This design was run with a modified .lib file in place of the original IHP SG13G2 PDK's. Gate delays, capacitances and power were changed (see the excerpt below), so these are not the results of the original IHP SG13G2. The PDK's .lef, .gds and wire RC files are unchanged.

<file path="config.mk">
export PLATFORM = ihp-sg13g2
export DESIGN_NAME = program_loader
export DESIGN_NICKNAME = d
export VERILOG_FILES = /design/src/rtl/program_loader.sv
export SDC_FILE = /design/constraint.sdc
export NUM_CORES = 1
export LEC_CHECK = 0
export BUFFER_PORTS_ARGS = -buffer_cell sg13g2_buf_4
export CAP_MARGIN = 20
export CORE_ASPECT_RATIO = 1.25
export CORE_UTILIZATION = 30
export CTS_CLUSTER_SIZE = 8
export DETAILED_ROUTE_END_ITERATION = 12
export LIB_FILES = /design/modified/sg13g2_stdcell_typ_1p20V_25C.lib
export PLACE_DENSITY = 0.51
export RECOVER_POWER = 50
export SKIP_CTS_REPAIR_TIMING = 1
export SYNTH_ARGS = -nofsm -noshare
export SYNTH_HDL_FRONTEND = slang
export SYNTH_SLANG_ARGS = --single-unit
</file>
<file path="constraint.sdc">
create_clock -name clock -period 4.75 [get_ports clock]
set_input_delay 0.95 -clock clock [delete_from_list [all_inputs] [get_ports clock]]
set_output_delay 0.95 -clock clock [all_outputs]
set_load 0.01 [all_outputs]
</file>
<file path="src/rtl/program_loader.sv">
// Boot-time program loader: receives a length-prefixed, XOR-checksummed byte
// stream and writes it as big-endian 32-bit words into instruction memory.
module program_loader #(
    parameter int unsigned ADDR_WIDTH = 14,
    parameter int unsigned TIMEOUT    = 1000000
) (
    input  logic                  clock,
    input  logic                  reset,
    input  logic                  start,
    input  logic                  in_valid,
    input  logic [7:0]            in_byte,
    output logic                  in_ready,
    output logic                  imem_we,
    output logic [ADDR_WIDTH-1:0] imem_addr,
    output logic [31:0]           imem_wdata,
    output logic                  cpu_hold,
    output logic                  done,
    output logic                  error,
    output logic [ADDR_WIDTH:0]   words_loaded
);

    localparam int unsigned CNT_W     = (TIMEOUT < 2) ? 1 : $clog2(TIMEOUT);
    localparam int unsigned WL_W      = ADDR_WIDTH + 1;
    localparam logic [31:0] MAX_WORDS = 32'd1 << ADDR_WIDTH;

    typedef enum logic [2:0] {
        S_IDLE,
        S_CNT_HI,
        S_CNT_LO,
        S_DATA,
        S_CHK,
        S_DONE,
        S_ERR
    } state_t;

    state_t             state;
    state_t             state_next;
    logic [7:0]         cnt_hi;
    logic [15:0]        n_words;
    logic [23:0]        shift;
    logic [1:0]         byte_idx;
    logic [7:0]         csum;
    logic [CNT_W-1:0]   idle_cnt;

    logic               accept;
    logic               active;
    logic               sess_start;
    logic               last_word;
    logic               timed_out;
    logic [15:0]        count_full;

    // State register
    always_ff @(posedge clock) begin
        if (reset) begin
            state <= S_IDLE;
        end else begin
            state <= state_next;
        end
    end

    // Next-state decode
    always_comb begin
        state_next = state;
        accept     = in_valid && in_ready;
        active     = (state == S_CNT_HI) || (state == S_CNT_LO) ||
                     (state == S_DATA)   || (state == S_CHK);
        sess_start = start && ((state == S_IDLE) || (state == S_DONE) || (state == S_ERR));
        count_full = {cnt_hi, in_byte};
        last_word  = (32'(words_loaded) + 32'd1) == 32'(n_words);
        timed_out  = (idle_cnt == CNT_W'(TIMEOUT - 1));

        case (state)
            S_IDLE, S_DONE, S_ERR: begin
                if (sess_start) state_next = S_CNT_HI;
            end
            S_CNT_HI: begin
                if (accept) state_next = S_CNT_LO;
            end
            S_CNT_LO: begin
                if (accept) begin
                    if (count_full == 16'd0)                state_next = S_CHK;
                    else if (32'(count_full) > MAX_WORDS)  state_next = S_ERR;
                    else                                   state_next = S_DATA;
                end
            end
            S_DATA: begin
                if (accept && (byte_idx == 2'd3) && last_word) state_next = S_CHK;
            end
            S_CHK: begin
                if (accept) state_next = (in_byte == csum) ? S_DONE : S_ERR;
            end
            default: state_next = S_IDLE;
        endcase

        if (active && !accept && timed_out) state_next = S_ERR;
    end

    // Datapath and registered outputs
    always_ff @(posedge clock) begin
        if (reset) begin
            in_ready     <= 1'b0;
            imem_we      <= 1'b0;
            imem_addr    <= '0;
            imem_wdata   <= '0;
            cpu_hold     <= 1'b0;
            done         <= 1'b0;
            error        <= 1'b0;
            words_loaded <= '0;
            cnt_hi       <= '0;
            n_words      <= '0;
            shift        <= '0;
            byte_idx     <= '0;
            csum         <= '0;
            idle_cnt     <= '0;
        end else begin
            imem_we  <= 1'b0;
            in_ready <= (state_next == S_CNT_HI) || (state_next == S_CNT_LO) ||
                        (state_next == S_DATA)   || (state_next == S_CHK);
            cpu_hold <= (state_next == S_CNT_HI) || (state_next == S_CNT_LO) ||
                        (state_next == S_DATA)   || (state_next == S_CHK) ||
                        (state_next == S_ERR);
            error    <= (state_next == S_ERR);
            done     <= (state_next == S_DONE) && (state != S_DONE);

            if (accept || !active) idle_cnt <= '0;
            else                   idle_cnt <= idle_cnt + CNT_W'(1);

            if (sess_start) begin
                words_loaded <= '0;
                csum         <= '0;
                byte_idx     <= '0;
                idle_cnt     <= '0;
            end

            if (accept && (state == S_CNT_HI)) cnt_hi  <= in_byte;
            if (accept && (state == S_CNT_LO)) n_words <= count_full;

            // Assemble big-endian words; issue the write on the 4th byte
            if (accept && (state == S_DATA)) begin
                shift    <= {shift[15:0], in_byte};
                byte_idx <= byte_idx + 2'd1;
                csum     <= csum ^ in_byte;
                if (byte_idx == 2'd3) begin
                    imem_we      <= 1'b1;
                    imem_addr    <= words_loaded[ADDR_WIDTH-1:0];
                    imem_wdata   <= {shift, in_byte};
                    words_loaded <= words_loaded + WL_W'(1);
                end
            end
        end
    end

endmodule

</file>
<file path="ihp-sg13g2_excerpts/config.mk">
# Some lines of ihp-sg13g2/config.mk
# The design's config.mk overrides what is set with ?=.
export DONT_USE_CELLS += \
sg13g2_lgcp_1 \
sg13g2_sighold \
sg13g2_slgcp_1 \
sg13g2_dfrbp_2
export IO_PLACER_V ?= Metal2
export IO_PLACER_H ?= Metal3
export MIN_ROUTING_LAYER    ?= Metal2
export MAX_ROUTING_LAYER    ?= Metal5
</file>
<file path="ihp-sg13g2_excerpts/tech.lef">
# Some lines of ihp-sg13g2/lef/sg13g2_tech.lef
LAYER Metal2
  TYPE ROUTING ;
  DIRECTION VERTICAL ;
  PITCH 0.48 ;
  WIDTH 0.20 ;
END Metal2
LAYER Metal3
  TYPE ROUTING ;
  DIRECTION HORIZONTAL ;
  PITCH 0.42 ;
  WIDTH 0.20 ;
END Metal3
LAYER Metal4
  TYPE ROUTING ;
  DIRECTION VERTICAL ;
  PITCH 0.48 ;
  WIDTH 0.20 ;
END Metal4
LAYER Metal5
  TYPE ROUTING ;
  DIRECTION HORIZONTAL ;
  PITCH 0.42 ;
  WIDTH 0.20 ;
END Metal5
# Some lines of ihp-sg13g2/lef/sg13g2_stdcell.lef
SITE CoreSite
  CLASS CORE ;
  SIZE 0.48 BY 3.78 ;
END CoreSite
</file>
<file path="ihp-sg13g2_excerpts/setRC.tcl">
# Some lines of ihp-sg13g2/setRC.tcl
# Resistance in kohm and capacitance in pF, per um of wire. Final timing uses extracted values instead.
set_layer_rc -layer Metal2 -resistance 2.53519E-03 -capacitance 1.69121E-04
set_layer_rc -layer Metal3 -resistance 1.54329E-03 -capacitance 1.82832E-04
set_layer_rc -layer Metal4 -resistance 6.31424E-04 -capacitance 1.66454E-04
set_layer_rc -layer Metal5 -resistance 6.84051E-04 -capacitance 8.57431E-05
set_wire_rc -signal -resistance 2.07259E-03 -capacitance 1.73072E-04
set_wire_rc -clock -resistance 2.48603E-03 -capacitance 1.44812E-04
</file>
<file path="ihp-sg13g2_excerpts/modified/cells.lib">
/* Modified .lib (not the original IHP SG13G2 values) */
/* An excerpt, not the whole library; the values are the modified ones that the flow read. It holds,
   for a selection of cell families, the type with the most instances after synthesis of run 1. It
   also covers part of the worst setup path after layout of run 1. Some of that path's arcs have
   their delay table, with only the index points near the path's slews and loads. Further tables are
   examples, with their first few index points only. Everything else is left out. */
/* /design/modified/sg13g2_stdcell_typ_1p20V_25C.lib (modified) */
library (sg13g2_stdcell_typ_1p20V_25C) {
  delay_model : table_lookup;
  capacitive_load_unit (1,pf);
  leakage_power_unit : "1pW";
  time_unit : "1ns";
  voltage_unit : "1V";
  nom_voltage : 1.2;
  power_lut_template (POWER_7x7ds1) {
    variable_1 : input_transition_time;
    variable_2 : total_output_net_capacitance;
  }
  lu_table_template (TIMING_DELAY_7x7ds1) {
    variable_1 : input_net_transition;
    variable_2 : total_output_net_capacitance;
  }
  power_lut_template (passive_POWER_7x1ds1) {
    variable_1 : input_transition_time;
  }
  cell (sg13g2_a21oi_1) {
    area : 9.072;
    cell_leakage_power : 64.1071;
    pin (Y) {
      direction : "output";
      function : "!((A1*A2)+B1)";
      max_capacitance : 0.3;
      timing () {
        related_pin : "A2";
        timing_sense : negative_unate;
        timing_type : combinational;
        cell_rise (TIMING_DELAY_7x7ds1) {
          index_1 ("0.0186, 0.0966");
          index_2 ("0.001, 0.0234");
          values ( \
            "0.0527477, 0.178993", \
            "0.0797995, 0.210852" \
          );
        }
      }
      internal_power () {
        related_pin : "B1";
        rise_power (POWER_7x7ds1) {
          index_1 ("0.0186, 0.0966, 0.174");
          index_2 ("0.001, 0.0234");
          values ( \
            "0.00211659, 0.00253889", \
            "0.00206049, 0.00230401", \
            "0.00220583, 0.00223176" \
          );
        }
      }
    }
    pin (A1) {
      direction : "input";
      capacitance : 0.00304406;
    }
    pin (A2) {
      direction : "input";
      capacitance : 0.00307998;
    }
    pin (B1) {
      direction : "input";
      capacitance : 0.00290707;
    }
  }
  cell (sg13g2_and2_1) {
    area : 9.072;
    pin (X) {
      direction : "output";
      function : "(A*B)";
      max_capacitance : 0.3;
      timing () {
        related_pin : "B";
        timing_sense : positive_unate;
        timing_type : combinational;
        cell_rise (TIMING_DELAY_7x7ds1) {
          index_1 ("0.0966, 0.174, 0.3294");
          index_2 ("0.001, 0.0234");
          values ( \
            "0.118067, 0.19884", \
            "0.142518, 0.22468", \
            "0.177786, 0.262877" \
          );
        }
      }
    }
    pin (A) {
      direction : "input";
      capacitance : 0.00233916;
    }
    pin (B) {
      direction : "input";
      capacitance : 0.00233323;
    }
  }
  cell (sg13g2_and3_1) {
    area : 12.7008;
    cell_leakage_power : 96.7969;
    pin (X) {
      direction : "output";
      function : "(A*B*C)";
      max_capacitance : 0.3;
    }
    pin (A) {
      direction : "input";
      capacitance : 0.00233286;
    }
    pin (B) {
      direction : "input";
      capacitance : 0.00231326;
    }
    pin (C) {
      direction : "input";
      capacitance : 0.00232068;
    }
  }
  cell (sg13g2_buf_1) {
    area : 7.2576;
    cell_leakage_power : 113.627;
    pin (X) {
      direction : "output";
      function : "A";
      max_capacitance : 0.3;
    }
    pin (A) {
      direction : "input";
      capacitance : 0.00233129;
    }
  }
  cell (sg13g2_dfrbpq_1) {
    area : 48.9888;
    cell_leakage_power : 316.52;
    pin (Q) {
      direction : "output";
      function : "IQ";
      max_capacitance : 0.3;
      timing () {
        related_pin : "CLK";
        timing_sense : non_unate;
        timing_type : rising_edge;
        cell_rise (TIMING_DELAY_7x7ds1) {
          index_1 ("0.0186, 0.0966");
          index_2 ("0.001, 0.0234");
          values ( \
            "0.164128, 0.232634", \
            "0.203577, 0.272687" \
          );
        }
      }
    }
    pin (CLK) {
      direction : "input";
      capacitance : 0.00249271;
      internal_power () {
        rise_power (passive_POWER_7x1ds1) {
          index_1 ("0.0186, 0.0966");
          values ( \
            "0.00961072, 0.00927463" \
          );
        }
      }
    }
    pin (D) {
      direction : "input";
      capacitance : 0.00127766;
    }
    pin (RESET_B) {
      direction : "input";
      capacitance : 0.00457799;
    }
    ff (IQ,IQN) {
      clear : "RESET_B'";
      clocked_on : "CLK";
      next_state : "D";
    }
  }
  cell (sg13g2_dlygate4sd2_1) {
    area : 14.5152;
    pin (X) {
      direction : "output";
      function : "A";
      max_capacitance : 0.3;
      timing () {
        related_pin : "A";
        timing_sense : positive_unate;
        timing_type : combinational;
        cell_rise (TIMING_DELAY_7x7ds1) {
          index_1 ("0.0186, 0.0966, 0.174");
          index_2 ("0.001, 0.0234, 0.039");
          values ( \
            "0.262232, 0.368839, 0.43702", \
            "0.319409, 0.425998, 0.494307", \
            "0.357735, 0.464307, 0.532676" \
          );
        }
      }
    }
    pin (A) {
      direction : "input";
      capacitance : 0.00152713;
    }
  }
  cell (sg13g2_inv_1) {
    area : 5.4432;
    cell_leakage_power : 35.9118;
    pin (Y) {
      direction : "output";
      function : "!(A)";
      max_capacitance : 0.3;
      timing () {
        related_pin : "A";
        timing_sense : negative_unate;
        timing_type : combinational;
        cell_rise (TIMING_DELAY_7x7ds1) {
          index_1 ("0.174, 0.3294, 0.6408");
          index_2 ("0.001, 0.0234, 0.039");
          values ( \
            "0.0499539, 0.16264, 0.213349", \
            "0.0620645, 0.215218, 0.279178", \
            "0.0762757, 0.291576, 0.37781" \
          );
        }
      }
    }
    pin (A) {
      direction : "input";
      capacitance : 0.00301082;
    }
  }
  cell (sg13g2_mux2_1) {
    area : 18.144;
    cell_leakage_power : 123.169;
    pin (X) {
      direction : "output";
      function : "(!S*A0)+(S*A1)";
      max_capacitance : 0.3;
      timing () {
        related_pin : "A0";
        timing_sense : positive_unate;
        timing_type : combinational;
        cell_rise (TIMING_DELAY_7x7ds1) {
          index_1 ("0.0186, 0.0966");
          index_2 ("0.001, 0.0234");
          values ( \
            "0.0902045, 0.170837", \
            "0.130753, 0.211765" \
          );
        }
      }
    }
    pin (A0) {
      direction : "input";
      capacitance : 0.00222444;
    }
    pin (A1) {
      direction : "input";
      capacitance : 0.00230769;
    }
    pin (S) {
      direction : "input";
      capacitance : 0.00404025;
    }
  }
  cell (sg13g2_nand2_1) {
    area : 7.2576;
    cell_leakage_power : 48.7474;
    pin (Y) {
      direction : "output";
      function : "!(A*B)";
      max_capacitance : 0.3;
      timing () {
        related_pin : "A";
        timing_sense : negative_unate;
        timing_type : combinational;
        cell_fall (TIMING_DELAY_7x7ds1) {
          index_1 ("0.0186, 0.0966, 0.174");
          index_2 ("0.001, 0.0234, 0.039, 0.0648, 0.108");
          values ( \
            "0.0349732, 0.144005, 0.217944, 0.340031, 0.544514", \
            "0.0614002, 0.192095, 0.267005, 0.389277, 0.593834", \
            "0.0762963, 0.23339, 0.31342, 0.437794, 0.64242" \
          );
        }
      }
      internal_power () {
        related_pin : "B";
        rise_power (POWER_7x7ds1) {
          index_1 ("0.0186, 0.0966, 0.174");
          index_2 ("0.001, 0.0234, 0.039");
          values ( \
            "0.0017647, 0.00189817, 0.00187584", \
            "0.00162669, 0.00177502, 0.00177972", \
            "0.00173194, 0.00171923, 0.0017528" \
          );
        }
      }
    }
    pin (A) {
      direction : "input";
      capacitance : 0.0031168;
    }
    pin (B) {
      direction : "input";
      capacitance : 0.00321637;
    }
  }
  cell (sg13g2_nor2_1) {
    area : 7.2576;
    cell_leakage_power : 63.8511;
    pin (Y) {
      direction : "output";
      function : "!(A+B)";
      max_capacitance : 0.3;
      timing () {
        related_pin : "B";
        timing_sense : negative_unate;
        timing_type : combinational;
        cell_rise (TIMING_DELAY_7x7ds1) {
          index_1 ("0.174, 0.3294");
          index_2 ("0.001, 0.0234, 0.039");
          values ( \
            "0.0791551, 0.264823, 0.36728", \
            "0.098041, 0.33025, 0.4433" \
          );
        }
      }
    }
    pin (A) {
      direction : "input";
      capacitance : 0.00328393;
    }
    pin (B) {
      direction : "input";
      capacitance : 0.00315258;
    }
  }
  cell (sg13g2_o21ai_1) {
    area : 9.072;
    cell_leakage_power : 72.1848;
    pin (Y) {
      direction : "output";
      function : "!((A1+A2)*B1)";
      max_capacitance : 0.3;
      timing () {
        related_pin : "A1";
        timing_sense : negative_unate;
        timing_type : combinational;
        cell_rise (TIMING_DELAY_7x7ds1) {
          index_1 ("0.0186, 0.0966");
          index_2 ("0.001, 0.0234");
          values ( \
            "0.0929097, 0.310842", \
            "0.132534, 0.355884" \
          );
        }
      }
    }
    pin (A1) {
      direction : "input";
      capacitance : 0.0028321;
    }
    pin (A2) {
      direction : "input";
      capacitance : 0.0028061;
    }
    pin (B1) {
      direction : "input";
      capacitance : 0.00269609;
    }
  }
  cell (sg13g2_or2_1) {
    area : 9.072;
    cell_leakage_power : 113.746;
    pin (X) {
      direction : "output";
      function : "(A+B)";
      max_capacitance : 0.3;
      timing () {
        related_pin : "A";
        timing_sense : positive_unate;
        timing_type : combinational;
        cell_rise (TIMING_DELAY_7x7ds1) {
          index_1 ("0.0186, 0.0966");
          index_2 ("0.001, 0.0234, 0.039");
          values ( \
            "0.0755314, 0.163937, 0.222137", \
            "0.125331, 0.214438, 0.272709" \
          );
        }
      }
    }
    pin (A) {
      direction : "input";
      capacitance : 0.00232062;
    }
    pin (B) {
      direction : "input";
      capacitance : 0.00215929;
    }
  }
  cell (sg13g2_tiehi) {
    area : 7.2576;
    cell_leakage_power : 42.9689;
    pin (L_HI) {
      direction : "output";
      function : "1";
    }
  }
  cell (sg13g2_xor2_1) {
    area : 14.5152;
    cell_leakage_power : 109.042;
    pin (X) {
      direction : "output";
      function : "(A^B)";
      max_capacitance : 0.3;
      timing () {
        related_pin : "A";
        timing_sense : non_unate;
        timing_type : combinational;
        cell_rise (TIMING_DELAY_7x7ds1) {
          index_1 ("0.0186, 0.0966");
          index_2 ("0.001, 0.0234, 0.039");
          values ( \
            "0.0475682, 0.15444, 0.227637", \
            "0.0707451, 0.181251, 0.254686" \
          );
        }
      }
    }
    pin (A) {
      direction : "input";
      capacitance : 0.00482603;
    }
    pin (B) {
      direction : "input";
      capacitance : 0.00431391;
    }
  }
}
</file>
Results with the modified .lib:
-- The excerpt's cells in the synthesized netlist of run 1
- instances and area (library cell ; count ; area of all instances (um^2)):
    nand2_1 ; 196 ; 1422.5
    dfrbpq_1 ; 147 ; 7201.4
    a21oi_1 ; 129 ; 1170.3
    nor2_1 ; 68 ; 493.5
    buf_1 ; 42 ; 304.8
    o21ai_1 ; 30 ; 272.2
    xor2_1 ; 25 ; 362.9
    inv_1 ; 18 ; 98.0
    and3_1 ; 6 ; 76.2
    and2_1 ; 5 ; 45.4
    or2_1 ; 5 ; 45.4
    mux2_1 ; 4 ; 72.6
    tiehi ; 1 ; 7.3
    other types (21) ; 162 ; 1957.4
    all cells ; 838 ; 13529.7

-- Slew, load and delay along the final worst setup path of run 1
With extracted wires. A load is pins plus wire; the timer also models wire resistance, so a delay can differ from the table's value at that load.
- path type: input to register
- arrival at the input port: 0.9500 ns
- arcs (library cell ; arc ; transitions ; input wire delay (ns) ; slew at the input (ns) ; output load (pF) ; arc delay (ns) ; arrival at the output (ns)):
    dlygate4sd2_1 ; A -> X ; rise -> rise ; 0.0000 ; 0.0000 ; 0.0079 ; 0.2814 ; 1.2315
    nand2_1 ; A -> Y ; rise -> fall ; 0.0001 ; 0.0686 ; 0.0405 ; 0.2557 ; 1.4873
    inv_1 ; A -> Y ; fall -> rise ; 0.0014 ; 0.2723 ; 0.0131 ; 0.1321 ; 1.6208
    nand2_1 ; A -> Y ; rise -> fall ; 0.0001 ; 0.1092 ; 0.0240 ; 0.2016 ; 1.8224
    nor2_1 ; B -> Y ; fall -> rise ; 0.0004 ; 0.1742 ; 0.0381 ; 0.3610 ; 2.1839
    buf_1 ; A -> X ; rise -> rise ; 0.0007 ; 0.3674 ; 0.0302 ; 0.3564 ; 2.5410
    buf_1 ; A -> X ; rise -> rise ; 0.0005 ; 0.2049 ; 0.0175 ; 0.2500 ; 2.7915
    buf_1 ; A -> X ; rise -> rise ; 0.0001 ; 0.1280 ; 0.0411 ; 0.3248 ; 3.1164
    and2_1 ; B -> X ; rise -> rise ; 0.0009 ; 0.2711 ; 0.0132 ; 0.2101 ; 3.3274
    nand3b_1 ; B -> Y ; rise -> fall ; 0.0001 ; 0.0809 ; 0.0037 ; 0.1082 ; 3.4358
    a21oi_1 ; A2 -> Y ; fall -> rise ; 0.0000 ; 0.0823 ; 0.0030 ; 0.0866 ; 3.5224
- arrival: 3.5224 ns
- required time: 5.2513 ns
- slack: 1.7288 ns

Results with the modified .lib:
==> reports/qor.yml, run 1 <==
status:
  outcome: "complete, but fails checks"
  violations: "max-fanout violations"
global_routing:
  grt_most_used_layer: "Metal2"
  grt_pass1_wl_mm: 40.7
  grt_use_metal3_pct: 9.31
  grt.metal4_usage_pct: 0.0217
  grt_max_degree: 17
  metal2_usage_pct: 14.1
  antenna_found_initial: 0
  grt.total_usage_pct: 5.74
  grt_pass1_vias: 6281
  grt_overflow: 0
power:
  ir_worst_vdd_v: 0.00487
  leakagePower_uw: 1.32
  finalPower_uw: 3800
  cellPowerDensity_mw_per_mm2: 223
die:
  die_h_um: 272
  initial_utilization_pct: 30.4
  rows: 62
  die_x_um: 225
  taps: 0
  placeableCoreArea_mm2: 0.0444
  die-area_mm2: 0.0613
  ioPinCount: 78
sta:
  clock_skew_ps: 9.05
  drv_fanout: 1
  setup_tns_ps: 0
  drv_slew: 0
  hold_viol_final: 0
  rsz0062_at_grt: "no"
  fin_crit_ps: 3020
  relSlewSlack_pct: 79.8
  setup_violations: 0
  fmax_mhz: 331
  period_share_pct: 63.6
  worst_slack_ps: 1730
  worst_pin_slew_ps: 507
clock_tree:
  cts_buffers: 49
  path_clk_slew_ps: 40
  clock_path_buffers: 3
  htreeDepth: 5
  ctsRootBufferMaster: "buf_8"
  clk_latency_ps: 640
  clkSinkCount: 147
  cts_tree: "done"
synth:
  synthMuxAreaShare_pct: 0.536
  syn_area_per_cell_um2: 16.1
  syn_inst: 838
  ys_ff_latch: 147
  synthTopCellsByArea: "dfrbpq_1 53%, nand2_1 11%, a21oi_1 8.6%, nor2_1 3.6%, xor2_1 2.7%"
  yosysMostFrequentCell: "nand2_1"
  synth_top_cell_by_area: "dfrbpq_1"
  synth_area_mm2: 0.0135
  synth_common_cells: "196 x nand2_1, 147 x dfrbpq_1, 129 x a21oi_1, 68 x nor2_1, 42 x buf_1"
  synth_comb_area_leader: "simple AND/OR/NAND/NOR gates"
  ys_warn_count: 1
  post_synth_num_cell_types: 34
  synth_ff_type: "dfrbpq_1"
  synth-compound-area-share_pct: 12.1
  yosysSeqAreaShare_pct: 53.2
  synth_top_area_share_pct: 53.2
  synthSimpleGateAreaFrac_pct: 23.2
  synth-xor-area-share_pct: 4.61
route:
  first_iter_violations: 309
  dr_wl_metal3_mm: 11.5
  drcViolationCount: 0
  vias_per_cell: 5.40
  metal4_length_um: 300
  routed_wirelength_mm: 25.7
  routedWlPerCell_um: 22.9
  dr_total_vias: 6045
  ant_nets: 0
  dr.pass1.iters: 6
  wl_metal2_mm: 13.9
worst_setup_path:
  rr_endpoint: "words_loaded[8]$_SDFF_PP0_"
  worst-endpoint-required_ps: 5250
  reg2regPathDepth: 10
  reg2reg_slack_ps: 1970
  critPathKind: "in -> reg"
  crit_path_start_kind: "input pin"
  r2r_start: "state[1]$_SDFF_PP0_"
  cp_max_fo: 8
  cp.arrival_ps: 3520
  end_kind: "register"
finish:
  layout.nets: 1121
  fill_cells: 2891
  area_growth_pct: 25.7
  antennaDiodeCount: 0
  final_area_mm2: 0.0170
  drive_above_1_share_pct: 8.75
  utilization_pct: 38.3
placement:
  placed_cell_area_mm2: 0.0154
  place.gp.congestion: 0.463
  detailed_place_hpwl_mm: 19.2
  numPortBuffers: 77
  dpl_worst_slack_ps: 1460
hold_path:
  hold_path_end: "imem_wdata[25]$_SDFFE_PP0P_"
  hold_path_class: "reg -> reg"
  min_from: "imem_wdata[25]$_SDFFE_PP0P_"
  min_path_cells: 2
flow_run:
  maxCapViolCount: 0
cell usage in the layout (no fill, tap or decap), types with 10 or more instances in the layout:
cell type      instances
inv_1                 18
dlygate4sd2_1         42
buf_1                 70
tiehi                147
dfrbpq_1             147
nand4_1               10
o21ai_1               30
buf_16                16
buf_4                 31
nor2_1                70
nand2_1              197
nand3_1               13
nand2b_1              19
xnor2_1               18
nor3_1                22
buf_8                 33
a21oi_1              129
buf_2                 13
xor2_1                25
per-stage QoR:
stage | hold WS (ps) | std cells
2_1_floorplan | 289 | 984
3_3_place_gp | 301 | 1058
3_5_place_dp | 301 | 1058
4_1_cts | 311 | 1120
5_1_grt | 330 | 1120
6_report | 309 | 1120
how the worst max path moves through the flow:
| stage | cells after the start | slack (ps) | to | startpoint |
|---|---|---|---|---|
| final | 11 | 1730 | words_loaded[8]$_SDFF_PP0_ | in_valid |
| after floorplan | 9 | 2310 | in_ready$_SDFF_PP0_ | in_byte[5] |
| after global placement | 11 | 1560 | words_loaded[11]$_SDFF_PP0_ | in_valid |
| after global routing | 11 | 1440 | words_loaded[11]$_SDFF_PP0_ | in_valid |
| after CTS | 11 | 2130 | words_loaded[8]$_SDFF_PP0_ | in_valid |
| after detailed placement | 11 | 1460 | words_loaded[8]$_SDFF_PP0_ | in_valid |
layer usage:
metal	part of all wire [%]	up-vias
Metal1	-	3296
Metal2	54	2693
Metal3	45	56
Metal4	1.2	0
Metal5	0	-
cell type report:
class	count	area [µm²]	share of cell area, %
sequential	147	7200	42.3
clock buffer	62	1620	9.54
multi-input combinational	603	5450	32.0
timing repair buffer	143	1570	9.22
tie	147	1070	6.27
inverter	18	98.0	0.576
cell families (layout without fill, tap and decap cells):
logic type                Yosys count  after routing
AOI/OAI and AO/OA                 175            175
xor gates and xnor gates           43             43
buffers and inverters              87            223
DFF                               147            147
muxes                               4              4
other                               1            147
and+or+nand+nor                   381            381
flip-flops by register name, summed over array words and instances, names as in the netlist, 2 cells and up:
name and cells:
imem_wdata 32, byte_idx 2, cnt_hi 8, imem_addr 14, idle_cnt 20, state 3
words_loaded 15, shift 24, n_words 16, csum 8
power by group:
part | switching, µW | internal [µW]
logic | 53.9 | 29.6
clock network | 440 | 1810
registers | 3.65 | 1460
worst max-delay path, cell delays in order:
cell           delay (ps)
dlygate4sd2_1         280
nand2_1               260
inv_1                 130
nand2_1               200
nor2_1                360
buf_1                 360
buf_1                 250
buf_1                 320
and2_1                210
nand3b_1              110
a21oi_1                90
Power figures use the tool's default switching activity.
==> inputs of run 2 (changes only) <==
--- a/config.mk
+++ b/config.mk
@@ -5,6 +5,7 @@
 export SDC_FILE = /design/constraint.sdc
 export NUM_CORES = 1
 export LEC_CHECK = 0
+export ABC_AREA = 1
 export BUFFER_PORTS_ARGS = -buffer_cell sg13g2_buf_4
 export CAP_MARGIN = 20
 export CORE_ASPECT_RATIO = 1.25
@@ -12,7 +13,7 @@
 export CTS_CLUSTER_SIZE = 8
 export DETAILED_ROUTE_END_ITERATION = 12
 export LIB_FILES = /design/modified/sg13g2_stdcell_typ_1p20V_25C.lib
-export PLACE_DENSITY = 0.51
+export PLACE_DENSITY = 0.53
 export RECOVER_POWER = 50
 export SKIP_CTS_REPAIR_TIMING = 1
 export SYNTH_ARGS = -nofsm -noshare
==> constraint.sdc (replaced) <==
create_clock -name clock -period 2.45 [get_ports clock]
set_input_delay 0.49 -clock clock [delete_from_list [all_inputs] [get_ports clock]]
set_output_delay 0.49 -clock clock [all_outputs]
set_load 0.01 [all_outputs]
Results with the modified .lib:
==> run 2 against run 1 <==
- the flow still finishes with violations (max-fanout violations)
- non-clock buffer count grew 15
- first-iteration DRC count shrank 22%
- hold slack lost 240 ps
- critical path type is now reg -> reg
- largest power group unchanged
==> reports/qor.yml, run 2 <==
status:
  outcome: "complete, but fails checks"
  violations: "max-fanout violations"
sta:
  rsz0062_at_grt: "yes"
  fin_crit_ps: 2330
  worst_pin_slew_ps: 356  # -151 ps
  hold_viol_final: 0  # unchanged
  drv_fanout: 1  # unchanged
  clock_skew_ps: 18.8  # +9.70 ps
  setup_violations: 0  # unchanged
  relSlewSlack_pct: 85.8  # +6.0 points
  fmax_mhz: 429
  period_share_pct: 95.0
  worst_slack_ps: 121  # -1610 ps
  drv_slew: 0  # unchanged
die:
  die_x_um: 218  # -3.2%
  initial_utilization_pct: 30.3  # -0.13 points
  die_h_um: 263  # -3.3%
  ioPinCount: 78  # unchanged
  die-area_mm2: 0.0573  # -6.5%
  placeableCoreArea_mm2: 0.0413  # -7.1%
  rows: 60  # -3.2%
  taps: 0  # unchanged
worst_setup_path:
  end_kind: "register"
  cp.arrival_ps: 2840  # -680 ps
  cp_max_fo: 3  # -5
  critPathKind: "reg -> reg"
  crit_path_start_kind: "register"
  reg2regPathDepth: 19  # +9
  worst-endpoint-required_ps: 2960  # -2290 ps
finish:
  largest_registers: "imem_wdata: 32 flops, shift: 24 flops, idle_cnt: 20 flops"
  layout.nets: 1091  # -2.7%
  area_growth_pct: 33.3
  largest_register: "imem_wdata"
  utilization_pct: 40.4  # +2.2 points
  final_cell_mix: "147 x tiehi, 145 x dfrbpq_1, 119 x a21oi_1"
  antennaDiodeCount: 0  # unchanged
  register_area_mm2: 0.00720  # about the same
  fill_cells: 2620  # -9.4%
  layout.cells.non_filler: 1090  # -2.7%
  largest_reg_flops: 32  # unchanged
  drive_above_1_share_pct: 13.8  # +5.0 points
  multi_input_area_mm2: 0.00455  # -17%
  final_area_mm2: 0.0167  # -1.9%
  layout_commonest_cell: "tiehi"
route:
  ant_nets: 0  # unchanged
  dr.pass1.iters: 4  # -2
  vias_per_cell: 5.17  # -4.2%
  dr_total_vias: 5635  # -6.8%
  drcViolationCount: 0  # unchanged
  routed_wirelength_mm: 23.7  # -7.7%
  routedWlPerCell_um: 21.8  # -5.2%
  first_iter_violations: 242  # -22%
synth:
  syn_inst: 761  # -9.2%
  syn_area_per_cell_um2: 16.4  # +1.8%
  synth_ff_type: "dfrbpq_1"
  synth_common_cells: "147 x dfrbpq_1, 120 x a21oi_1, 115 x nand2_1, 75 x o21ai_1, 73 x inv_1"
  post_synth_num_cell_types: 29  # -15%
  ys_ff_latch: 147  # unchanged
  synthTopCellsByArea: "dfrbpq_1 58%, a21oi_1 8.7%, nand2_1 6.7%, o21ai_1 5.4%, xnor2_1 3.5%"
  synth_top_area_share_pct: 57.6  # +4.3 points
  yosysSeqAreaShare_pct: 57.6  # +4.3 points
  ys_warn_count: 1  # unchanged
  synth_top_cell_by_area: "dfrbpq_1"
  yosysMostFrequentCell: "dfrbpq_1"
  synth_area_mm2: 0.0125  # -7.5%
clock_tree:
  clkSinkCount: 147  # unchanged
  htreeDepth: 5  # unchanged
  cts_tree: "done"
  ctsRootBufferMaster: "buf_8"
  clk_latency_ps: 650  # about the same
  cts_buffers: 49  # unchanged
  path_clk_slew_ps: 40  # about the same
  clock_path_buffers: 3  # unchanged
global_routing:
  grt_overflow: 0  # unchanged
  grt_pass1_vias: 5724  # -8.9%
  antenna_found_initial: 0  # unchanged
  grt.total_usage_pct: 5.67  # -0.061 points
  grt_max_degree: 17  # unchanged
  grt_pass1_wl_mm: 37.4  # -8.0%
power:
  leakagePower_uw: 1.20  # -9.0%
  finalPower_uw: 7400  # +95%
  ir_worst_vdd_v: 0.0118  # +140%
  cellPowerDensity_mw_per_mm2: 444  # +99%
hold_path:
  hold_path_class: "in -> reg"
  min_path_cells: 2  # unchanged
placement:
  place.gp.congestion: 0.477  # +3.0%
  detailed_place_hpwl_mm: 17.9  # -6.6%
  placed_cell_area_mm2: 0.0151  # -2.4%
  numPortBuffers: 77  # unchanged
  dp_cells: 1020  # -3.6%
  dpl_worst_slack_ps: 23.2  # -1430 ps
flow_run:
  maxCapViolCount: 0  # unchanged
==> run 2: metal layers <==
layer	vias up	wire (µm)	share of wire, %	GRT usage [%]
Metal1	3118	-	-	-
Metal2	2471	13600	58	15.0
Metal3	46	9900	42	8.43
Metal4	0	170	0.72	0
Metal5	-	0	0	0
==> run 2: cells by family after synthesis <==
group           after synthesis  synth area share [%]
other cells                   1                0.0580
flops                       147                  57.6
simple gates                252                  16.7
xor+xnor                     41                  4.76
buf+inv                     119                  6.15
compound gates              201                  14.8
==> run 2: through the flow <==
stage / hold WS (ps) / setup TNS, ps
after floorplan: 265 / 0
after global placement: 280 / 0
after detailed placement: 289 / 0
after CTS: 43.3 / 0
after global routing: 31.0 / -568
final: 66.1 / 0
==> run 2: final cells by class <==
type	count	share of cell area, %
Sequential cell	147	43.2
Multi-Input combinational cell	494	27.2
Timing Repair Buffer	158	10.6
Clock buffer	62	9.72
Tie cell	147	6.40
Inverter	82	2.87
==> run 2: final timing paths <==
path / startpoint / end / slack [ps]
min reg2reg: idle_cnt[0]$_SDFF_PP0_ / idle_cnt[0]$_SDFF_PP0_ / 300
min: reset / imem_wdata[7]$_SDFFE_PP0P_ / 70
max reg2reg: words_loaded[0]$_SDFF_PP0_ / cpu_hold$_SDFF_PP0_ / 120
max: words_loaded[0]$_SDFF_PP0_ / cpu_hold$_SDFF_PP0_ / 120
==> run 2: power breakdown <==
group          switching (µW)  internal (µW)
Combinational             116           74.6
Sequential               11.6           2840
Clock                     850           3510
Total                     977           6430
==> run 2: worst max-delay path, cell delays in order, from the launching register on <==
cell and delay, ps:
dfrbpq_1 200, nand2_2 70, nor3_2 140, nand3_1 170
nor3_2 160, nand3_1 170, buf_8 190, nor2_2 70
nand3_1 110, xnor2_1 140, xnor2_1 110, nand2_2 80
nor2_2 90, nand2_2 90, nand2_2 60, nand2_2 60
nor2_2 90, a21oi_2 70, nand2_2 70, nand2_2 50
==> inputs of run 3 (changes only) <==
--- a/config.mk
+++ b/config.mk
@@ -5,17 +5,18 @@
 export SDC_FILE = /design/constraint.sdc
 export NUM_CORES = 1
 export LEC_CHECK = 0
-export ABC_AREA = 1
+export ABC_AREA = 0
 export BUFFER_PORTS_ARGS = -buffer_cell sg13g2_buf_4
 export CAP_MARGIN = 20
 export CORE_ASPECT_RATIO = 1.25
-export CORE_UTILIZATION = 30
+export CORE_UTILIZATION = 53
 export CTS_CLUSTER_SIZE = 8
 export DETAILED_ROUTE_END_ITERATION = 12
 export LIB_FILES = /design/modified/sg13g2_stdcell_typ_1p20V_25C.lib
-export PLACE_DENSITY = 0.53
+export PLACE_DENSITY = 0.82
 export RECOVER_POWER = 50
 export SKIP_CTS_REPAIR_TIMING = 1
 export SYNTH_ARGS = -nofsm -noshare
 export SYNTH_HDL_FRONTEND = slang
 export SYNTH_SLANG_ARGS = --single-unit
+export TNS_END_PERCENT = 20
Results with the modified .lib:
==> run 3 against run 2 <==
- the run still ends with max-fanout violations unresolved
- count of clock-buffer cells in the layout unchanged
- wire length increased by 5.2%
- worst setup slack improved by 180 ps
- non-clock buffer count down 7
- sequential share of layout area shrank 0.93 points
- sequential power barely moved
- fmax grew 8.4%
- global-route usage increased by 3.4 points
- combinational power decreased by 18%
- flip-flop and latch count is the same
- largest power group unchanged
==> reports/qor.yml, run 3 (same netlist as run 1, synthesis figures left out) <==
clock_tree:
  ctsRootBufferMaster: "buf_8"
  htreeDepth: 5  # unchanged
  clock_path_buffers: 3  # unchanged
  path_clk_slew_ps: 40  # about the same
  clkSinkCount: 147  # unchanged
  cts_tree: "done"
  clk_latency_ps: 640  # about the same
  cts_buffers: 49  # unchanged
route:
  routedWlPerCell_um: 22.1  # +1.7%
  dr.pass1.iters: 4  # unchanged
  dr_total_vias: 6297  # +12%
  vias_per_cell: 5.58  # +8.0%
  routed_wirelength_mm: 25.0  # +5.2%
  first_iter_violations: 336  # +39%
  drcViolationCount: 0  # unchanged
  ant_nets: 0  # unchanged
placement:
  dp_cells: 1066  # +4.5%
  detailed_place_hpwl_mm: 18.7  # +4.6%
  numPortBuffers: 77  # unchanged
  place.gp.congestion: 0.484  # +1.3%
sta:
  setup_tns_ps: 0  # unchanged
  drv_slew: 0  # unchanged
  hold_viol_final: 0  # unchanged
  fin_crit_ps: 2150  # -181 ps
  worst_pin_slew_ps: 399  # +43.4 ps
  relSlewSlack_pct: 84.1  # -1.7 points
  period_share_pct: 87.7  # -7.4 points
  setup_violations: 0  # unchanged
  clock_skew_ps: 11.8  # -6.92 ps
  fmax_mhz: 466  # +8.4%
  drv_fanout: 1  # unchanged
  rsz0062_at_grt: "no"
worst_setup_path:
  crit_path_start_kind: "register"
  path_cells: "nand4_1 > or4_1 > xor2_1 > o21ai_1 > and4_1 > and3_1 > nor2_1 > nor3_2"
  crit_slowest_cell: "or4_1"
  cp_num_buf_inv: 0  # -1
  cp.depth: 8  # -11
  critPathKind: "reg -> reg"
  cp_top_family: "simple AND/OR/NAND/NOR gates"
  cp.arrival_ps: 2640  # -200 ps
  worst-endpoint-required_ps: 2940  # -20 ps
  end_kind: "register"
  cp_max_fo: 8  # +5
  critPathMaxStageDelay_ps: 470  # +270 ps
  reg2regPathDepth: 8  # -11
die:
  die-area_mm2: 0.0380  # -34%
  initial_utilization_pct: 54.6  # +24 points
  rows: 46  # -23%
  taps: 0  # unchanged
  die_x_um: 178  # -18%
  ioPinCount: 78  # unchanged
  placeableCoreArea_mm2: 0.0248  # -40%
  die_h_um: 214  # -19%
finish:
  layout.nets: 1129  # +3.5%
  drive_above_1_share_pct: 7.98  # -5.8 points
  final_cell_mix: "197 x nand2_1, 147 x dfrbpq_1, 147 x tiehi"
  layout.cells.non_filler: 1128  # +3.5%
  area_growth_pct: 25.9
  antennaDiodeCount: 0  # unchanged
  largest_registers: "imem_wdata: 32 flops, shift: 24 flops, idle_cnt: 20 flops"
  largest_reg_flops: 32  # unchanged
  layout_commonest_cell: "nand2_1"
  largest_register: "imem_wdata"
global_routing:
  grt_use_metal3_pct: 13.0  # +4.6 points
  antenna_found_initial: 0  # unchanged
  grt_pass1_vias: 6338  # +11%
  grt_overflow: 0  # unchanged
  grt.metal4_usage_pct: 0  # unchanged
  metal2_usage_pct: 24.5  # +9.5 points
  grt_max_degree: 17  # unchanged
  grt_pass1_wl_mm: 40.3  # +7.8%
  grt_most_used_layer: "Metal2"
  grt.total_usage_pct: 9.07  # +3.4 points
status:
  outcome: "complete, but fails checks"
  violations: "max-fanout violations"
hold_path:
  hold_path_class: "in -> reg"
  min_path_cells: 3  # +1
power:
  cellPowerDensity_mw_per_mm2: 431  # -2.9%
  leakagePower_uw: 0.432  # -64%
  ir_worst_vdd_v: 0.0445  # +280%
  finalPower_uw: 7340  # -0.81%
flow_run:
  maxCapViolCount: 0  # unchanged
## run 3: where the power goes
part           switching, µW  internal, µW  total, µW
combinational            101          56.2        157
clock                    841          3510       4350
sequential              7.98          2830       2840
total                    949          6390       7340
## run 3: path summary, 6_finish.rpt
check | to | slack (ps) | startpoint
max | error$_SDFF_PP0_ | 300 | words_loaded[3]$_SDFF_PP0_
min | imem_wdata[1]$_SDFFE_PP0P_ | 140 | in_byte[1]
max reg2reg | error$_SDFF_PP0_ | 300 | words_loaded[3]$_SDFF_PP0_
min reg2reg | imem_wdata[17]$_SDFFE_PP0P_ | 310 | imem_wdata[17]$_SDFFE_PP0P_
## run 3: worst min-delay path, delay by kind of cell
| family | cells | cell delay (ps) |
|---|---|---|
| AND/OR/NAND/NOR | 1 | 60 |
| buffers and inverters | 1 | 140 |
| AO/OA/AOI/OAI | 1 | 50 |
## run 3: final cells by class
class                           instances  area [µm²]
Clock buffer                           62        1620
Fill cell                            1213        7750
Inverter                               18        98.0
Multi-Input combinational cell        603        5460
Sequential cell                       147        7200
Tie cell                              147        1070
Timing Repair Buffer                  151        1590
## run 3: through the flow
step           setup WS (ps)  area (µm²)  hold slack (ps)  util [%]
2_1_floorplan            470       14600              289         -
3_3_place_gp             220       15500              302      62.6
3_5_place_dp             176       15500              303      62.6
4_1_cts                  290       17100              117      69.1
5_1_grt                  122       17000             98.9      68.7
6_report                 302       17000              145      68.7
## run 3: per-layer routing
metal	wire, µm	up-vias
Metal5	0	-
Metal4	946	0
Metal3	10100	160
Metal2	13900	2825
Metal1	-	3312
